This design was run with a modified .lib file in place of the original IHP SG13G2 PDK's. Gate delays, capacitances and power were changed (see the excerpt below), so these are not the results of the original IHP SG13G2. The PDK's .lef, .gds and wire RC files are unchanged.

--- src/rtl/sdram_arbiter.sv ---
`default_nettype none
// ---------------------------------------------------------------------------
// sdram_arbiter: three toggle-handshake requesters sharing one SDRAM controller
// Rev 1.0
// ---------------------------------------------------------------------------
module sdram_arbiter #(
  parameter int P0_BURST = 4
) (
  input  logic        clk,
  input  logic        reset_n,
  input  logic        p0_req,
  output logic        p0_ack,
  input  logic        p0_we,
  input  logic [1:0]  p0_wm,
  input  logic [21:0] p0_address,
  input  logic [15:0] p0_data_write,
  output logic [15:0] p0_data_read,
  input  logic        p1_req,
  output logic        p1_ack,
  input  logic        p1_we,
  input  logic [1:0]  p1_wm,
  input  logic [21:0] p1_address,
  input  logic [15:0] p1_data_write,
  output logic [15:0] p1_data_read,
  input  logic        p2_req,
  output logic        p2_ack,
  input  logic        p2_we,
  input  logic [1:0]  p2_wm,
  input  logic [21:0] p2_address,
  input  logic [15:0] p2_data_write,
  output logic [15:0] p2_data_read,
  output logic        mem_req,
  input  logic        mem_ack,
  output logic        mem_we,
  output logic [1:0]  mem_wm,
  output logic [21:0] mem_address,
  output logic [15:0] mem_data_write,
  input  logic [15:0] mem_data_read,
  output logic [1:0]  grant,
  output logic        busy
);

  localparam logic [3:0] BURST = 4'(P0_BURST);

  typedef enum logic [0:0] {IDLE = 1'b0, WAIT = 1'b1} state_t;
  state_t state, state_next;

  logic [2:0]  req_in, we_in, ack_q, pending;
  logic [1:0]  wm_in    [3];
  logic [21:0] addr_in  [3];
  logic [15:0] wdata_in [3];
  logic [15:0] rdata_q  [3];

  logic        others, issue, complete, rr_ptr;
  logic [1:0]  sel;
  logic [3:0]  p0_cnt;
  logic        sel_we;
  logic [1:0]  sel_wm;
  logic [21:0] sel_addr;
  logic [15:0] sel_wdata;

  assign req_in      = {p2_req, p1_req, p0_req};
  assign we_in       = {p2_we, p1_we, p0_we};
  assign wm_in[0]    = p0_wm;
  assign wm_in[1]    = p1_wm;
  assign wm_in[2]    = p2_wm;
  assign addr_in[0]  = p0_address;
  assign addr_in[1]  = p1_address;
  assign addr_in[2]  = p2_address;
  assign wdata_in[0] = p0_data_write;
  assign wdata_in[1] = p1_data_write;
  assign wdata_in[2] = p2_data_write;

  assign p0_ack       = ack_q[0];
  assign p1_ack       = ack_q[1];
  assign p2_ack       = ack_q[2];
  assign p0_data_read = rdata_q[0];
  assign p1_data_read = rdata_q[1];
  assign p2_data_read = rdata_q[2];

  assign pending = req_in ^ ack_q;
  assign others  = pending[1] | pending[2];
  assign busy    = (state == WAIT);

  always_ff @(posedge clk or negedge reset_n) begin
    if (!reset_n) state <= IDLE;
    else          state <= state_next;
  end

  // rr_ptr low prefers port 1, high prefers port 2
  always_comb begin
    state_next = state;
    issue      = 1'b0;
    complete   = 1'b0;
    if (pending[0] && !((p0_cnt >= BURST) && others))
      sel = 2'd0;
    else if (pending[1] && (!pending[2] || !rr_ptr))
      sel = 2'd1;
    else
      sel = 2'd2;
    case (state)
      IDLE: if ((|pending) && (mem_req == mem_ack)) begin
        issue      = 1'b1;
        state_next = WAIT;
      end
      WAIT: if (mem_ack == mem_req) begin
        complete   = 1'b1;
        state_next = IDLE;
      end
      default: state_next = IDLE;
    endcase
  end

  always_comb begin
    sel_we    = we_in[2];
    sel_wm    = wm_in[2];
    sel_addr  = addr_in[2];
    sel_wdata = wdata_in[2];
    case (sel)
      2'd0: begin
        sel_we    = we_in[0];
        sel_wm    = wm_in[0];
        sel_addr  = addr_in[0];
        sel_wdata = wdata_in[0];
      end
      2'd1: begin
        sel_we    = we_in[1];
        sel_wm    = wm_in[1];
        sel_addr  = addr_in[1];
        sel_wdata = wdata_in[1];
      end
      default: ;
    endcase
  end

  always_ff @(posedge clk or negedge reset_n) begin
    if (!reset_n) begin
      mem_req        <= 1'b0;
      mem_we         <= 1'b0;
      mem_wm         <= 2'b11;
      mem_address    <= '0;
      mem_data_write <= '0;
      ack_q          <= '0;
      for (int i = 0; i < 3; i++) rdata_q[i] <= '0;
      grant          <= 2'd3;
      rr_ptr         <= 1'b0;
      p0_cnt         <= '0;
    end else begin
      if (issue) begin
        mem_req        <= ~mem_req;
        mem_we         <= sel_we;
        mem_wm         <= sel_wm;
        mem_address    <= sel_addr;
        mem_data_write <= sel_wdata;
        grant          <= sel;
      end
      if (complete) begin
        grant <= 2'd3;
        for (int i = 0; i < 3; i++) begin
          if (grant == 2'(i)) begin
            ack_q[i]   <= ~ack_q[i];
            rdata_q[i] <= mem_data_read;
          end
        end
        if (grant != 2'd0) rr_ptr <= (grant == 2'd1);
      end
      // Burst counter only matters while port 1 or 2 is competing
      if (!others)
        p0_cnt <= '0;
      else if (issue)
        p0_cnt <= (sel != 2'd0) ? 4'd0 : ((p0_cnt < BURST) ? 4'(p0_cnt + 4'd1) : p0_cnt);
    end
  end

endmodule
`default_nettype wire
--- config.mk ---
export PLATFORM = ihp-sg13g2
export DESIGN_NAME = sdram_arbiter
export DESIGN_NICKNAME = d
export VERILOG_FILES = /design/src/rtl/sdram_arbiter.sv
export SDC_FILE = /design/constraint.sdc
export NUM_CORES = 1
export LEC_CHECK = 0
export BUFFER_PORTS_ARGS = -buffer_cell sg13g2_buf_2
export CELL_PAD_IN_SITES_DETAIL_PLACEMENT = 0
export CELL_PAD_IN_SITES_GLOBAL_PLACEMENT = 1
export CORE_ASPECT_RATIO = 0.5
export CORE_MARGIN = 20
export CORE_UTILIZATION = 25
export DETAILED_ROUTE_END_ITERATION = 6
export LIB_FILES = /design/modified/sg13g2_stdcell_typ_1p20V_25C.lib
export PLACE_DENSITY = 0.68
export SKIP_LAST_GASP = 1
export SLEW_MARGIN = 10
export SYNTH_ARGS = -nofsm -noshare
export SYNTH_HDL_FRONTEND = slang
export SYNTH_SLANG_ARGS = --single-unit
--- constraint.sdc ---
create_clock -name clk -period 1.7 [get_ports clk]
set_clock_uncertainty 0.15 [all_clocks]
set_input_delay 0.17 -clock clk [delete_from_list [all_inputs] [get_ports clk]]
set_output_delay 0.17 -clock clk [all_outputs]
set_load 0.005 [all_outputs]
--- ihp-sg13g2_excerpts/config.mk ---
# Excerpt of ihp-sg13g2/config.mk
# A value set with ?= is a default, which the design's own settings replace.
export DONT_USE_CELLS += \
sg13g2_lgcp_1 \
sg13g2_sighold \
sg13g2_slgcp_1 \
sg13g2_dfrbp_2
export CORE_MARGIN ?= 17.5
export PLACE_DENSITY ?= 0.65
export MIN_ROUTING_LAYER    ?= Metal2
export MAX_ROUTING_LAYER    ?= Metal5
--- ihp-sg13g2_excerpts/tech.lef ---
# Excerpt of ihp-sg13g2/lef/sg13g2_tech.lef
LAYER Metal1
  TYPE ROUTING ;
  DIRECTION HORIZONTAL ;
  PITCH 0.42 ;
  WIDTH 0.16 ;
END Metal1
LAYER Metal2
  TYPE ROUTING ;
  DIRECTION VERTICAL ;
  PITCH 0.48 ;
  WIDTH 0.20 ;
END Metal2
LAYER Metal3
  TYPE ROUTING ;
  DIRECTION HORIZONTAL ;
  PITCH 0.42 ;
  WIDTH 0.20 ;
END Metal3
LAYER Metal4
  TYPE ROUTING ;
  DIRECTION VERTICAL ;
  PITCH 0.48 ;
  WIDTH 0.20 ;
END Metal4
LAYER Metal5
  TYPE ROUTING ;
  DIRECTION HORIZONTAL ;
  PITCH 0.42 ;
  WIDTH 0.20 ;
END Metal5
# Excerpt of ihp-sg13g2/lef/sg13g2_stdcell.lef
SITE CoreSite
  CLASS CORE ;
  SIZE 0.48 BY 3.78 ;
END CoreSite
--- ihp-sg13g2_excerpts/setRC.tcl ---
# Excerpt of ihp-sg13g2/setRC.tcl
# kohm/um and pF/um, for estimates until the routed wires are extracted.
set_layer_rc -layer Metal2 -resistance 2.53519E-03 -capacitance 1.69121E-04
set_layer_rc -layer Metal3 -resistance 1.54329E-03 -capacitance 1.82832E-04
set_layer_rc -layer Metal4 -resistance 6.31424E-04 -capacitance 1.66454E-04
set_layer_rc -layer Metal5 -resistance 6.84051E-04 -capacitance 8.57431E-05
set_wire_rc -signal -resistance 2.07259E-03 -capacitance 1.73072E-04
set_wire_rc -clock -resistance 2.48603E-03 -capacitance 1.44812E-04
--- ihp-sg13g2_excerpts/modified/cells.lib ---
/* modified .lib (not the original values) */
/* Excerpt of the modified library that the flow read. Cells: for some kinds of gate, the type with
   the most instances after synthesis (run 1). It also covers part of the worst setup path after
   layout (run 1). Delay tables are given for some arcs of that path, cut to the rows and columns
   near its slews and loads. Where several tables fit an arc's edges, the slowest sets its delay;
   tables that set no delay on this path are left out. The other tables are samples, cut to their
   first index points. Everything else is left out. */
/* /design/modified/sg13g2_stdcell_typ_1p20V_25C.lib (modified) */
library (sg13g2_stdcell_typ_1p20V_25C) {
  delay_model : table_lookup;
  capacitive_load_unit (1,pf);
  leakage_power_unit : "1pW";
  time_unit : "1ns";
  voltage_unit : "1V";
  nom_voltage : 1.2;
  power_lut_template (POWER_7x7ds1) {
    variable_1 : input_transition_time;
    variable_2 : total_output_net_capacitance;
  }
  lu_table_template (TIMING_DELAY_7x7ds1) {
    variable_1 : input_net_transition;
    variable_2 : total_output_net_capacitance;
  }
  power_lut_template (passive_POWER_7x1ds1) {
    variable_1 : input_transition_time;
  }
  cell (sg13g2_a21oi_1) {
    area : 9.072;
    pin (Y) {
      direction : "output";
      function : "!((A1*A2)+B1)";
      timing () {
        related_pin : "A2";
        timing_sense : negative_unate;
        timing_type : combinational;
        cell_fall (TIMING_DELAY_7x7ds1) {
          index_1 ("0.0186, 0.0966, 0.174, 0.3294");
          index_2 ("0.001, 0.0234");
          values ( \
            "0.0415401, 0.131331", \
            "0.0688989, 0.166804", \
            "0.0868831, 0.197527", \
            "0.111897, 0.248194" \
          );
        }
      }
    }
    pin (A1) {
      direction : "input";
      capacitance : 0.00283308;
    }
    pin (A2) {
      direction : "input";
      capacitance : 0.00286652;
    }
    pin (B1) {
      direction : "input";
      capacitance : 0.00270559;
    }
  }
  cell (sg13g2_a22oi_1) {
    area : 10.8486;
    cell_leakage_power : 190.245;
    pin (Y) {
      direction : "output";
      function : "!((A1*A2)+(B1*B2))";
      timing () {
        related_pin : "B2";
        timing_sense : negative_unate;
        timing_type : combinational;
        when : "(A1 * !A2)";
        cell_rise (TIMING_DELAY_7x7ds1) {
          index_1 ("0.0186, 0.0966, 0.174");
          index_2 ("0.001, 0.0234");
          values ( \
            "0.046433, 0.172227", \
            "0.0728824, 0.20582", \
            "0.0896801, 0.237851" \
          );
        }
      }
      internal_power () {
        related_pin : "B2";
        rise_power (POWER_7x7ds1) {
          index_1 ("0.0186, 0.0966, 0.174");
          index_2 ("0.001, 0.0234, 0.039");
          values ( \
            "0.00295782, 0.00323712, 0.00322364", \
            "0.00265514, 0.00297866, 0.00304772", \
            "0.00271504, 0.00295647, 0.00294672" \
          );
        }
      }
    }
    pin (A1) {
      direction : "input";
      capacitance : 0.00291739;
    }
    pin (A2) {
      direction : "input";
      capacitance : 0.00290995;
    }
    pin (B1) {
      direction : "input";
      capacitance : 0.0028556;
    }
    pin (B2) {
      direction : "input";
      capacitance : 0.00283447;
    }
  }
  cell (sg13g2_and3_1) {
    area : 12.7008;
    cell_leakage_power : 149.595;
    pin (X) {
      direction : "output";
      function : "(A*B*C)";
      timing () {
        related_pin : "A";
        timing_sense : positive_unate;
        timing_type : combinational;
        cell_rise (TIMING_DELAY_7x7ds1) {
          index_1 ("0.0186, 0.0966, 0.174");
          index_2 ("0.001, 0.0234, 0.039");
          values ( \
            "0.0782133, 0.143992, 0.18224", \
            "0.105879, 0.172102, 0.2106", \
            "0.126019, 0.193577, 0.232094" \
          );
        }
      }
    }
    pin (A) {
      direction : "input";
      capacitance : 0.00215536;
    }
    pin (B) {
      direction : "input";
      capacitance : 0.00213725;
    }
    pin (C) {
      direction : "input";
      capacitance : 0.00214411;
    }
  }
  cell (sg13g2_buf_2) {
    area : 9.072;
    cell_leakage_power : 128.897;
    pin (X) {
      direction : "output";
      function : "A";
      timing () {
        related_pin : "A";
        timing_sense : positive_unate;
        timing_type : combinational;
        cell_rise (TIMING_DELAY_7x7ds1) {
          index_1 ("0.0186, 0.0966, 0.174, 0.3294");
          index_2 ("0.001, 0.0468");
          values ( \
            "0.0482187, 0.108534", \
            "0.0804172, 0.141662", \
            "0.10125, 0.163769", \
            "0.131401, 0.197557" \
          );
        }
      }
    }
    pin (A) {
      direction : "input";
      capacitance : 0.00277642;
    }
  }
  cell (sg13g2_dfrbpq_1) {
    area : 48.9888;
    cell_leakage_power : 408.413;
    pin (Q) {
      direction : "output";
      function : "IQ";
      timing () {
        related_pin : "CLK";
        timing_sense : non_unate;
        timing_type : rising_edge;
        cell_rise (TIMING_DELAY_7x7ds1) {
          index_1 ("0.0186, 0.0966");
          index_2 ("0.001, 0.0234, 0.039");
          values ( \
            "0.112545, 0.15952, 0.190708", \
            "0.139596, 0.186985, 0.218256" \
          );
        }
      }
    }
    pin (CLK) {
      direction : "input";
      capacitance : 0.00329592;
      internal_power () {
        rise_power (passive_POWER_7x1ds1) {
          index_1 ("0.0186, 0.0966, 0.174");
          values ( \
            "0.0133666, 0.0128992, 0.0129311" \
          );
        }
      }
    }
    pin (D) {
      direction : "input";
      capacitance : 0.00168935;
    }
    pin (RESET_B) {
      direction : "input";
      capacitance : 0.00605313;
    }
    ff (IQ,IQN) {
      clear : "RESET_B'";
      clocked_on : "CLK";
      next_state : "D";
    }
  }
  cell (sg13g2_dlygate4sd3_1) {
    area : 16.3296;
    pin (X) {
      direction : "output";
      function : "A";
      timing () {
        related_pin : "A";
        timing_sense : positive_unate;
        timing_type : combinational;
        cell_rise (TIMING_DELAY_7x7ds1) {
          index_1 ("0.0186, 0.0966, 0.174");
          index_2 ("0.001, 0.0234");
          values ( \
            "0.296744, 0.363741", \
            "0.331675, 0.398705", \
            "0.35748, 0.424438" \
          );
        }
      }
    }
    pin (A) {
      direction : "input";
      capacitance : 0.00159186;
    }
  }
  cell (sg13g2_inv_1) {
    area : 5.4432;
    cell_leakage_power : 63.6332;
    pin (Y) {
      direction : "output";
      function : "!(A)";
      timing () {
        related_pin : "A";
        timing_sense : negative_unate;
        timing_type : combinational;
        cell_rise (TIMING_DELAY_7x7ds1) {
          index_1 ("0.0186, 0.0966, 0.174");
          index_2 ("0.001, 0.0234, 0.039");
          values ( \
            "0.0191252, 0.0789541, 0.119167", \
            "0.0370451, 0.118462, 0.160278", \
            "0.0459971, 0.149758, 0.19645" \
          );
        }
      }
    }
    pin (A) {
      direction : "input";
      capacitance : 0.00289612;
    }
  }
  cell (sg13g2_mux2_1) {
    area : 18.144;
    cell_leakage_power : 192.144;
    pin (X) {
      direction : "output";
      function : "(!S*A0)+(S*A1)";
      timing () {
        related_pin : "A0";
        timing_sense : positive_unate;
        timing_type : combinational;
        cell_rise (TIMING_DELAY_7x7ds1) {
          index_1 ("0.0186, 0.0966, 0.174");
          index_2 ("0.001, 0.0234");
          values ( \
            "0.0707639, 0.134018", \
            "0.102573, 0.166126", \
            "0.12422, 0.188572" \
          );
        }
      }
      internal_power () {
        related_pin : "S";
        rise_power (POWER_7x7ds1) {
          index_1 ("0.0186, 0.0966");
          index_2 ("0.001, 0.0234, 0.039");
          values ( \
            "0.0144321, 0.0150372, 0.0150809", \
            "0.0142868, 0.0148613, 0.0149542" \
          );
        }
      }
    }
    pin (A0) {
      direction : "input";
      capacitance : 0.00358691;
    }
    pin (A1) {
      direction : "input";
      capacitance : 0.00372115;
    }
    pin (S) {
      direction : "input";
      capacitance : 0.0065149;
    }
  }
  cell (sg13g2_nand2_2) {
    area : 10.8864;
    cell_leakage_power : 223.227;
    pin (Y) {
      direction : "output";
      function : "!(A*B)";
      timing () {
        related_pin : "A";
        timing_sense : negative_unate;
        timing_type : combinational;
        cell_rise (TIMING_DELAY_7x7ds1) {
          index_1 ("0.0186, 0.0966");
          index_2 ("0.001, 0.0468, 0.078");
          values ( \
            "0.013698, 0.0580844, 0.0871442", \
            "0.0261112, 0.0866658, 0.116734" \
          );
        }
      }
    }
    pin (A) {
      direction : "input";
      capacitance : 0.00715727;
    }
    pin (B) {
      direction : "input";
      capacitance : 0.00731281;
    }
  }
  cell (sg13g2_nor2_1) {
    area : 7.2576;
    cell_leakage_power : 121.068;
    pin (Y) {
      direction : "output";
      function : "!(A+B)";
      timing () {
        related_pin : "B";
        timing_sense : negative_unate;
        timing_type : combinational;
        cell_rise (TIMING_DELAY_7x7ds1) {
          index_1 ("0.0186, 0.0966, 0.174");
          index_2 ("0.001, 0.0234, 0.039");
          values ( \
            "0.0230384, 0.109125, 0.167685", \
            "0.0379069, 0.132072, 0.190698", \
            "0.0459382, 0.153692, 0.213154" \
          );
        }
      }
    }
    pin (A) {
      direction : "input";
      capacitance : 0.00273661;
    }
    pin (B) {
      direction : "input";
      capacitance : 0.00262715;
    }
  }
  cell (sg13g2_o21ai_1) {
    area : 9.072;
    cell_leakage_power : 174.763;
    pin (Y) {
      direction : "output";
      function : "!((A1+A2)*B1)";
      timing () {
        related_pin : "A1";
        timing_sense : negative_unate;
        timing_type : combinational;
        cell_rise (TIMING_DELAY_7x7ds1) {
          index_1 ("0.0186, 0.0966");
          index_2 ("0.001, 0.0234, 0.039");
          values ( \
            "0.0387681, 0.129704, 0.191971", \
            "0.055302, 0.148499, 0.21093" \
          );
        }
      }
    }
    pin (A1) {
      direction : "input";
      capacitance : 0.00431558;
    }
    pin (A2) {
      direction : "input";
      capacitance : 0.00427597;
    }
    pin (B1) {
      direction : "input";
      capacitance : 0.00410833;
    }
  }
  cell (sg13g2_or2_1) {
    area : 9.072;
    cell_leakage_power : 103.406;
    pin (X) {
      direction : "output";
      function : "(A+B)";
      timing () {
        related_pin : "A";
        timing_sense : positive_unate;
        timing_type : combinational;
        cell_rise (TIMING_DELAY_7x7ds1) {
          index_1 ("0.0186, 0.0966, 0.174");
          index_2 ("0.001, 0.0234");
          values ( \
            "0.0529847, 0.115001", \
            "0.0879186, 0.150426", \
            "0.110447, 0.173772" \
          );
        }
      }
    }
    pin (A) {
      direction : "input";
      capacitance : 0.00288844;
    }
    pin (B) {
      direction : "input";
      capacitance : 0.00268763;
    }
  }
  cell (sg13g2_xnor2_1) {
    area : 14.5152;
    cell_leakage_power : 243.459;
    pin (Y) {
      direction : "output";
      function : "!(A^B)";
    }
    pin (A) {
      direction : "input";
      capacitance : 0.00719589;
    }
    pin (B) {
      direction : "input";
      capacitance : 0.00651304;
    }
  }
  cell (sg13g2_xor2_1) {
    area : 14.5152;
    pin (X) {
      direction : "output";
      function : "(A^B)";
      timing () {
        related_pin : "B";
        timing_sense : positive_unate;
        timing_type : combinational;
        when : "!A";
        cell_rise (TIMING_DELAY_7x7ds1) {
          index_1 ("0.0186, 0.0966");
          index_2 ("0.001, 0.0234, 0.039");
          values ( \
            "0.050904, 0.138276, 0.198708", \
            "0.0721997, 0.161048, 0.221992" \
          );
        }
      }
    }
    pin (A) {
      direction : "input";
      capacitance : 0.00735395;
    }
    pin (B) {
      direction : "input";
      capacitance : 0.00657358;
    }
  }
}
# results with the modified .lib
## Use of the excerpt's cells after synthesis (run 1)

Instances and area:

| library cell | number | total area (um^2) |
|---|---|---|
| dfrbpq_1 | 100 | 4898.9 |
| a22oi_1 | 63 | 683.5 |
| a21oi_1 | 51 | 462.7 |
| mux2_1 | 49 | 889.1 |
| inv_1 | 44 | 239.5 |
| and3_1 | 17 | 215.9 |
| buf_2 | 9 | 81.6 |
| nor2_1 | 9 | 65.3 |
| xnor2_1 | 7 | 101.6 |
| nand2_2 | 3 | 32.7 |
| o21ai_1 | 3 | 27.2 |
| xor2_1 | 1 | 14.5 |
| or2_1 | 1 | 9.1 |
| other types (15) | 49 | 678.6 |
| total | 406 | 8400.1 |

## Cell delays on the worst setup path of the routed design (run 1)

Extracted parasitics: loads include the wires, and delays are computed at the effective capacitance, not at the whole load.

| launch | value |
|---|---|
| path type | register to register |
| clock arrival at the launching flip-flop | 0.2502 ns |

Arc by arc:

| library cell | timing arc | transitions | input wire delay (ns) | slew at the input (ns) | output load (pF) | arc delay (ns) |
|---|---|---|---|---|---|---|
| dfrbpq_1 | CLK->Q | rise->rise | 0.0000 | 0.0256 | 0.0290 | 0.1729 |
| xor2_1 | B->X | rise->rise | 0.0006 | 0.0889 | 0.0225 | 0.1549 |
| buf_1 | A->X | rise->rise | 0.0004 | 0.1406 | 0.0046 | 0.0908 |
| a21oi_1 | A2->Y | rise->fall | 0.0000 | 0.0282 | 0.0031 | 0.0534 |
| nor2_1 | B->Y | fall->rise | 0.0000 | 0.0523 | 0.0160 | 0.0893 |
| buf_2 | A->X | rise->rise | 0.0002 | 0.0967 | 0.0425 | 0.1352 |
| buf_1 | A->X | rise->rise | 0.0005 | 0.0827 | 0.0344 | 0.1493 |
| a21oi_1 | A2->Y | rise->fall | 0.0003 | 0.1254 | 0.0044 | 0.0913 |
| a22oi_1 | B2->Y | fall->rise | 0.0000 | 0.0536 | 0.0056 | 0.0849 |
| dlygate4sd3_1 | A->X | rise->rise | 0.0000 | 0.0856 | 0.0058 | 0.3412 |

| end of the path | value |
|---|---|
| arrival time | 1.6156 ns |
| required time | 1.7196 ns |
| path slack | 0.1040 ns |

# results with the modified .lib
==> results of run 1 <==
## layer usage
| layer | share of wire, % | wire, µm |
|---|---|---|
| Metal5 | 0 | 0 |
| Metal4 | 3.0 | 798 |
| Metal3 | 33 | 8550 |
| Metal2 | 64 | 16900 |
## state kept, by name, summed over array words and instances, names as in the netlist
name and flops:
ack_q 3, busy 1, grant 2, mem_address 22, mem_data_write 16, mem_req 1
mem_we 1, mem_wm 2, p0_cnt 3, p0_data_read 16, p1_data_read 16, p2_data_read 16
rr_ptr 1
## metrics by stage
| stage | std cells | util, % | setup WS (ns) | hold WS, ns |
|---|---|---|---|---|
| floorplan | 406 | - | 0.667 | 0.0447 |
| global placement | 684 | 33.1 | 0.371 | 0.0581 |
| detailed placement | 684 | 33.1 | 0.326 | 0.0590 |
| CTS | 819 | 41.3 | 0.0591 | 0.00959 |
| global route | 822 | 41.4 | 0.0108 | 0.0140 |
| finish | 822 | 41.4 | 0.104 | 0.00719 |
## cells in the final DEF (no fill, tap or decap)
cell type / netlist / final
a21o_1: 4 / 3
a21o_2: 0 / 1
a21oi_1: 51 / 51
a21oi_2: 11 / 11
a221oi_1: 1 / 1
a22oi_1: 63 / 63
and2_1: 2 / 1
and2_2: 0 / 1
and3_1: 17 / 17
buf_1: 6 / 55
buf_16: 1 / 16
buf_2: 9 / 254
buf_4: 7 / 13
buf_8: 6 / 1
dfrbpq_1: 100 / 100
dlygate4sd3_1: 0 / 106
inv_1: 44 / 44
mux2_1: 49 / 49
nand2_1: 3 / 3
nand2_2: 3 / 3
nand2b_1: 1 / 1
nand4_1: 2 / 2
nor2_1: 9 / 9
nor2_2: 2 / 2
nor2b_1: 1 / 1
nor3_1: 1 / 1
nor4_1: 1 / 1
o21ai_1: 3 / 3
or2_2: 0 / 1
xnor2_1: 7 / 7
xor2_1: 1 / 1
## worst max-delay path, stage by stage, from the launching register on
cell and delay [ns]:
dfrbpq_1 0.17, xor2_1 0.15, buf_1 0.09, a21oi_1 0.05, nor2_1 0.09, buf_2 0.14
buf_1 0.15, a21oi_1 0.09, a22oi_1 0.08, dlygate4sd3_1 0.34
## area by class of cell
cell class              instances  area, µm²  share of cell area (%)
inverters                      44        240                    1.79
multi-input cells             233       2860                    21.4
clock buffers                  29        924                    6.91
repair buffers                416       4450                    33.3
flip-flops and latches        100       4900                    36.6
## cells by family after synthesis
logic type             Yosys count  synth area share [%]
AO/OA/AOI/OAI                  133                  16.6
flip-flops                     100                  58.3
buffers and inverters           73                  7.78
multiplexers                    49                  10.6
AND/OR/NAND/NOR                 43                  5.29
XOR/XNOR                         8                  1.38
## report_power, final
| part | internal (mW) | total (mW) | switching [mW] |
|---|---|---|---|
| combinational | 3.47 | 5.38 | 1.91 |
| clock | 2.30 | 3.11 | 0.809 |
| sequential | 5.82 | 6.26 | 0.435 |
## worst paths after layout
check                      slack (ns)  depth (start not counted)                           to
max                              0.10                          9  mem_address[16]$_DFFE_PN0P_
min                             0.007                          3               busy$_DFF_PN0_
max reg2reg                      0.10                          9  mem_address[16]$_DFFE_PN0P_
min reg2reg                      0.06                          2           rr_ptr$_DFFE_PN0P_
max in group asynchronous        0.67                          4  p2_data_read[7]$_DFFE_PN0P_
min in group asynchronous        0.30                          2   mem_address[8]$_DFFE_PN0P_
## repair_timing
action / CTS / global route
resized for setup: 0 / 8
setup buffers: 0 / 3
hold buffers: 106 / 0
endpoints found under the setup margin: 0 / 24
endpoints found under the hold margin: 92 / 0
==> flow_summary.yaml, run 1 <==
route:
  drtIter0Drc: 253
  routed_wl_um: 26300
  drt-vias-per-instance: 5.55
  wl_per_cell_um: 31.9
  drt_first_pass_iters: 4
  ant_nets: 0
  drc_errors: 0
  vias: 4564
final_layout:
  fin_area_mm2: 0.0134
  layout-drive-gt1-share_pct: 36.9
  fillers: 1999
  antenna_cells: 0
  area_growth_pct: 59.1
  nets: 957
global_route:
  grt.total_usage_pct: 6.74
  metal2_usage_pct: 20.3
  antenna_found_initial: 0
  grt_pass1_wl_um: 38500
  grt_max_degree: 17
  metal4_usage_pct: 0.0431
  metal3_usage_pct: 8.12
  grt.busiest_layer: "Metal2"
  grt_overflow_total: 0
  grt_pass1_vias: 4844
clock_network:
  clock-sinks: 100
  clk_pin_slew_ns: 0.03
  cts_tree: "done"
  cts_buffers: 17
  clkLatencyLatePin_ns: 0.25
  clock-root-buffer: "buf_8"
  htree_levels: 4
  clk_path_buf_depth: 2
timing:
  setup-violations-final: 0
  grt_setup_unrepaired: "false"
  period_needed_ns: 1.60
  fin_setup_tns_ns: 0
  drv_fanout: 1
  hold_viol_final: 0
  maxSlewViolCount: 0
  tightest_slew_ns: 0.255
  slew_headroom_pct: 89.8
  max_freq_mhz: 627
  finalCritPeriodShare_pct: 93.9
logic_synthesis:
  synth-seq-cells: 100
  yosysMostFrequentCell: "dfrbpq_1"
  syn-cell-area_mm2: 0.00840
  synth_top_cell_by_area: "dfrbpq_1"
  netlist_instances: 406
  synth.net_count: 551
  synthDistinctLibCells: 28
  ys_top_cells_by_count: "100 x dfrbpq_1, 63 x a22oi_1, 51 x a21oi_1"
  synth_top_area_share_pct: 58.3
  synth_ff_type: "dfrbpq_1"
  seq_area_frac_synth_pct: 58.3
  synthTopCellsByArea: "dfrbpq_1 58%, mux2_1 11%, a22oi_1 8.1%"
  syn_avg_cell_area_um2: 20.7
  synth_warnings: 1
setup_path:
  path_max_fanout: 8
  crit_type: "reg -> reg"
  cp.arrival_ns: 1.62
  cp.required_ns: 1.72
  critPathLaunch: "ack_q[2]$_DFFE_PN0P_"
  r2r-start: "ack_q[2]$_DFFE_PN0P_"
  endpoint_kind: "flip-flop"
  startpoint_type: "flip-flop"
die:
  die_width_um: 299
  fp.dieH_um: 170
  core_area_mm2: 0.0323
  start_util_pct: 26.0
  rows: 33
  die_area_mm2: 0.0508
  ios: 241
  taps: 0
min_path:
  min-delay-start: "mem_ack"
  hold_path_class: "in -> reg"
place:
  finalWeightedCongestion: 0.491
  placed_area_mm2: 0.0107
  dp_hpwl_um: 20800
  io_buffers: 240
outcome:
  status: "finished with violations"
  violations: "fanout limit"
power_and_ir_drop:
  ir_drop_mv: 15.9
  power.density_mw_per_mm2: 1100
  power_leakage_nw: 1010
  power_mw: 14.8
job:
  max_cap_viol_count: 0
Power figures use the tool's default switching activity.
==> run 2, diff against run 1 <==
- CORE_MARGIN: 20 -> 18
# results with the modified .lib
==> run 2 against run 1 <==
The flow still finishes with violations (fanout limit); global-route usage is 0.13 points lower; cell count shrank 0.36%; die area fell by 3.7%; sequential share of layout area increased by 0.080 points; critical path depth shrank 1; final area is 0.22% lower; clock-buffer cell count stayed put; clock power about the same; core utilization shrank 1.3 points; power rose by 0.81%; hold slack improved by 0.0097 ns; critical endpoint is now mem_data_write[15]$_DFFE_PN0P_.
==> flow_summary.yaml, run 2 (synthesis gave the netlist of run 1 again) <==
final_layout:
  layout_common_cells: "252 x buf_2, 103 x dlygate4sd3_1, 100 x dfrbpq_1"
  fillers: 2054
  largest_register_ffs: 22
  area_growth_pct: 58.7
  layout-drive-gt1-share_pct: 36.9
  instances_no_fill: 819
  nets: 954
  antenna_cells: 0
  top_register: "mem_address"
  final_common_cell: "buf_2"
clock_network:
  htree_levels: 4
  clkLatencyLatePin_ns: 0.25
  cts_buffers: 17
  clock-root-buffer: "buf_8"
  clock-sinks: 100
  clk_pin_slew_ns: 0.03
  cts_tree: "done"
  clk_path_buf_depth: 2
setup_path:
  cp.arrival_ns: 1.61
  endpoint_kind: "flip-flop"
  crit_type: "reg -> reg"
  path_max_fanout: 7
  startpoint_type: "flip-flop"
  r2r-start: "ack_q[2]$_DFFE_PN0P_"
  critPathLaunch: "ack_q[2]$_DFFE_PN0P_"
  reg2reg_slack_ns: 0.10
  timing.rr.end: "mem_data_write[15]$_DFFE_PN0P_"
  cp.required_ns: 1.71
  reg2reg_depth: 8
power_and_ir_drop:
  swShare_pct: 21.3
  clockPowerShare_pct: 20.9
  p_int_mw: 11.7
  power.density_mw_per_mm2: 1110
  comb_power_share_pct: 36.8
  ir_drop_mv: 11.2
  p_seq_share_pct: 42.3
  power_leakage_nw: 1070
  switching_power_mw: 3.17
route:
  drt_first_pass_iters: 4
  ant_nets: 0
  drc_errors: 0
  vias: 4598
  drt-vias-per-instance: 5.61
  wl_per_cell_um: 30.7
  drtIter0Drc: 231
  routed_wl_um: 25100
min_path:
  min_path_cells: 3
  hold_path_class: "in -> reg"
  min-delay-start: "mem_ack"
  holdPathEnd: "busy$_DFF_PN0_"
die:
  die_width_um: 295
  core_area_mm2: 0.0333
  ios: 241
  rows: 34
  fp.dieH_um: 166
  taps: 0
  start_util_pct: 25.3
  die_area_mm2: 0.0489
timing:
  finalCritPeriodShare_pct: 94.0
  hold_viol_final: 0
  slew_headroom_pct: 88.3
  grt_setup_unrepaired: "false"
  finalWorstSetupSlack_ns: 0.101
  setup-violations-final: 0
  maxSlewViolCount: 0
  period_needed_ns: 1.60
  fin_setup_tns_ns: 0
  max_freq_mhz: 625
  tightest_slew_ns: 0.293
  drv_fanout: 1
place:
  io_buffers: 240
  dp.cells: 682
  finalWeightedCongestion: 0.462
  dp_hpwl_um: 19700
  pre_cts_ws_ns: 0.298
global_route:
  grt.total_usage_pct: 6.61
  grt_overflow_total: 0
  grt_max_degree: 17
  antenna_found_initial: 0
  grt_pass1_vias: 4689
  grt_pass1_wl_um: 37100
outcome:
  violations: "fanout limit"
  status: "finished with violations"
job:
  max_cap_viol_count: 0
## run 2: final cells by class
class	count	area (µm²)	area share (%)
clock buffers	29	924	6.92
inverters	44	240	1.80
multi-input cells	233	2860	21.4
flip-flops and latches	100	4900	36.7
repair buffers	413	4420	33.1
## run 2: critical path, cell delays in order (launching register included)
cell           delay [ns]
dfrbpq_1             0.18
xor2_1               0.10
a21oi_2              0.14
and2_2               0.18
buf_2                0.13
buf_2                0.11
a22oi_1              0.08
a22oi_1              0.10
dlygate4sd3_1        0.34
## run 2: repair_timing
item / 4_1_cts / 5_1_grt
hold buffers: 103 / 0
setup buffers: 0 / 5
endpoints found under the setup margin: 0 / 29
hold endpoints to repair: 89 / 0
gates resized for setup: 0 / 10
## run 2: power by group through the flow
stage | Clock, mW | Sequential (mW) | Combinational (mW)
after global placement | 0 | 6.29 | 4.04
final | 3.11 | 6.28 | 5.47
after detailed placement | 0 | 6.32 | 4.07
after floorplan | 0 | 6.22 | 2.42
after CTS | 3.16 | 6.30 | 5.37
after global routing | 3.26 | 6.39 | 5.88
## run 2: how the worst max path moves through the flow
stage	slack (ns)	depth (start not counted)	end
finish	0.10	8	mem_data_write[15]$_DFFE_PN0P_
global route	0.009	8	mem_data_write[15]$_DFFE_PN0P_
CTS	0.009	8	mem_address[18]$_DFFE_PN0P_
detailed placement	0.30	8	mem_address[19]$_DFFE_PN0P_
global placement	0.29	8	mem_address[18]$_DFFE_PN0P_
floorplan	0.67	8	mem_address[11]$_DFFE_PN0P_
## run 2: through the flow
stage                     utilization, %  cell area (µm²)  hold slack (ns)  total power, mW
final                               40.1            13300           0.0169             14.9
after global routing                40.1            13300           0.0305             15.5
after detailed placement            32.1            10700           0.0590             10.4
after floorplan                        -             8400           0.0447             8.64
after global placement              32.1            10700           0.0587             10.3
after CTS                           39.9            13300          0.00464             14.8
## run 2: per-layer routing
| layer | share of wire (%) | global-route usage [%] | wire, µm | vias up |
|---|---|---|---|---|
| Metal5 | 0 | 0 | 0 | - |
| Metal4 | 3.1 | 0.0703 | 773 | 0 |
| Metal3 | 31 | 7.78 | 7870 | 109 |
| Metal2 | 66 | 20.0 | 16500 | 2138 |
| Metal1 | - | - | - | 2351 |
==> run 3, diff against run 2 <==
- ABC_AREA: unset -> 1
- PLACE_DENSITY: 0.68 -> 0.66
# results with the modified .lib
==> run 3 against run 2 <==
The run still ends with fanout limit unresolved; global-route usage shrank 0.74 points; synthesized cell count grew 68%; combinational power shrank 3%; flip-flop and latch count is the same; die area grew 23%; synthesized area grew 29%; via count grew 10%; power shrank 0.78%; critical endpoint is now mem_address[18]$_DFFE_PN0P_.
==> flow_summary.yaml, run 3 <==
outcome:
  status: "finished with violations"
  violations: "fanout limit"
timing:
  max_freq_mhz: 801
  fin_setup_tns_ns: 0
  period_needed_ns: 1.25
  drv_fanout: 1
  grt_setup_unrepaired: "false"
  finalCritPeriodShare_pct: 73.5
  setup-violations-final: 0
  finalWorstSetupSlack_ns: 0.451
  tightest_slew_ns: 0.275
  slew_headroom_pct: 89.0
  hold_ws_ns: 0.0118
  maxSlewViolCount: 0
  hold_viol_final: 0
clock_network:
  clk_pin_slew_ns: 0.02
  clk_path_buf_depth: 2
  htree_levels: 4
  postCtsSetupBuffers: 0
  cts_resized: 0
  clock-root-buffer: "buf_16"
  cts_tree: "done"
  cts_buffers: 17
  clkLatencyLatePin_ns: 0.18
  clock-sinks: 100
final_layout:
  top_register: "mem_address"
  largest_register_ffs: 22
  layout-drive-gt1-share_pct: 41.6
  final_common_cell: "buf_2"
  layout_common_cells: "249 x buf_2, 110 x nand2_1, 106 x inv_1"
  fin_area_mm2: 0.0139
  antenna_cells: 0
  area_growth_pct: 28.4
  fin_util_pct: 32.9
  instances_no_fill: 1013
  nets: 1148
die:
  die_width_um: 330
  core_area_mm2: 0.0421
  rows: 38
  taps: 0
  fp.dieH_um: 183
  start_util_pct: 25.6
  die_area_mm2: 0.0604
  ios: 241
setup_path:
  path_delay_family: "buffers and inverters"
  crit_type: "reg -> reg"
  cp_cell_sequence: "xor2_1, nor2_2, nor3_2, buf_1, buf_1, nand2_1, nor3_2, nor2_2"
  cp.arrival_ns: 1.20
  max_stage_delay_ns: 0.19
  critPathLaunch: "ack_q[0]$_DFFE_PN0P_"
  r2r-start: "ack_q[0]$_DFFE_PN0P_"
  path_depth: 8
  critPathBufInv: 2
  endpoint_kind: "flip-flop"
  path_max_fanout: 8
  reg2reg_depth: 8
  critPathSlowestCell: "buf_1"
  cp.required_ns: 1.65
  startpoint_type: "flip-flop"
route:
  routed_wl_um: 27400
  metal2_length_um: 18300
  ant_nets: 0
  drc_errors: 0
  drt-vias-per-instance: 5.00
  vias: 5061
  wl_per_cell_um: 27.0
  dr_wl_metal4_um: 175
  drtIter0Drc: 214
  top_layer: "Metal4"
  wl_metal3_um: 8890
  drt_first_pass_iters: 4
job:
  max_cap_viol_count: 0
logic_synthesis:
  syn-cell-area_mm2: 0.0108
  ys_top_cells_by_count: "110 x nand2_1, 106 x inv_1, 100 x dfrbpq_1"
  syn_avg_cell_area_um2: 15.8
  synthTopCellsByArea: "dfrbpq_1 45%, nor3_2 8.6%, nand2_1 7.4%"
  synthDistinctLibCells: 23
  synth_top_cell_by_area: "dfrbpq_1"
  seq_area_frac_synth_pct: 45.4
  netlist_instances: 684
  synth.net_count: 829
  synth-seq-cells: 100
  synth_warnings: 1
  synth_top_area_share_pct: 45.4
  synth_ff_type: "dfrbpq_1"
  yosysMostFrequentCell: "nand2_1"
global_route:
  grt_pass1_wl_um: 40800
  grt_overflow_total: 0
  grt.total_usage_pct: 5.87
  antenna_found_initial: 0
  grt_max_degree: 17
  grt_pass1_vias: 5329
place:
  io_buffers: 240
  placed_area_mm2: 0.0126
  dp.cells: 967
  finalWeightedCongestion: 0.477
  dp_hpwl_um: 22800
  pre_cts_ws_ns: 0.354
power_and_ir_drop:
  power_leakage_nw: 1460
  power.density_mw_per_mm2: 1060
  ir_drop_mv: 13.4
  power_mw: 14.8
min_path:
  min_path_cells: 4
  hold_path_class: "in -> reg"
  min-delay-start: "p1_wm[0]"
-- run 3: cell count changes after synthesis, moves of 19 or more --
cell | previous run | this run
mux2_1 | 49 | 0
nor2_2 | 2 | 47
nor3_1 | 1 | 65
a22oi_1 | 63 | 1
nor2_1 | 9 | 77
a21oi_2 | 11 | 32
nand2_1 | 3 | 110
nor3_2 | 0 | 57
a21oi_1 | 51 | 5
inv_1 | 44 | 106
o21ai_1 | 3 | 22
-- run 3: repair_timing --
| item | CTS | global route |
|---|---|---|
| endpoints found under the setup margin | 0 | 0 |
| hold buffers | 17 | 0 |
| endpoints found under the hold margin | 28 | 0 |
-- run 3: final timing paths --
| check | slack [ns] | endpoint |
|---|---|---|
| setup / recovery | 0.45 | mem_address[18]$_DFFE_PN0P_ |
| hold / removal | 0.01 | mem_wm[0]$_DFFE_PN1P_ |
| setup reg to reg | 0.45 | mem_address[18]$_DFFE_PN0P_ |
| hold reg to reg | 0.05 | p1_data_read[14]$_DFFE_PN0P_ |
| max in group asynchronous | 0.96 | p2_data_read[12]$_DFFE_PN0P_ |
| min in group asynchronous | 0.11 | p0_data_read[7]$_DFFE_PN0P_ |
-- run 3: kinds of logic (layout without fill, tap and decap cells) --
kind of cell           count (synthesis)  count (layout)  synth area share [%]
AND/OR/NAND/NOR                      361             361                  31.9
buffers and inverters                153             482                  14.7
flip-flops                           100             100                  45.4
AO/OA/AOI/OAI                         61              61                  6.79
XOR/XNOR                               9               9                  1.21
-- run 3: worst min-delay path: cells and delay by family --
| family | cells | cell delay (ns) |
|---|---|---|
| buffers and inverters | 1 | 0.06 |
| and+or+nand+nor | 3 | 0.09 |
-- run 3: routing by layer --
metal / vias to the layer above / track usage, %
Metal1: 2860 / -
Metal2: 2173 / 17.2
Metal3: 28 / 7.32
Metal4: 0 / 0
Metal5: - / 0
-- run 3: final cells by class --
cell class,instances,area [µm²]
clock buffers,29,945
fillers,2879,28300
inverters,110,617
multi-input cells,431,4310
flip-flops and latches,100,4900
repair buffers,343,3100
-- run 3: where the power goes --
part / switching [mW] / total, mW / internal [mW]
logic: 2.60 / 5.28 / 2.68
clock network: 0.841 / 3.21 / 2.36
registers: 0.455 / 6.27 / 5.82
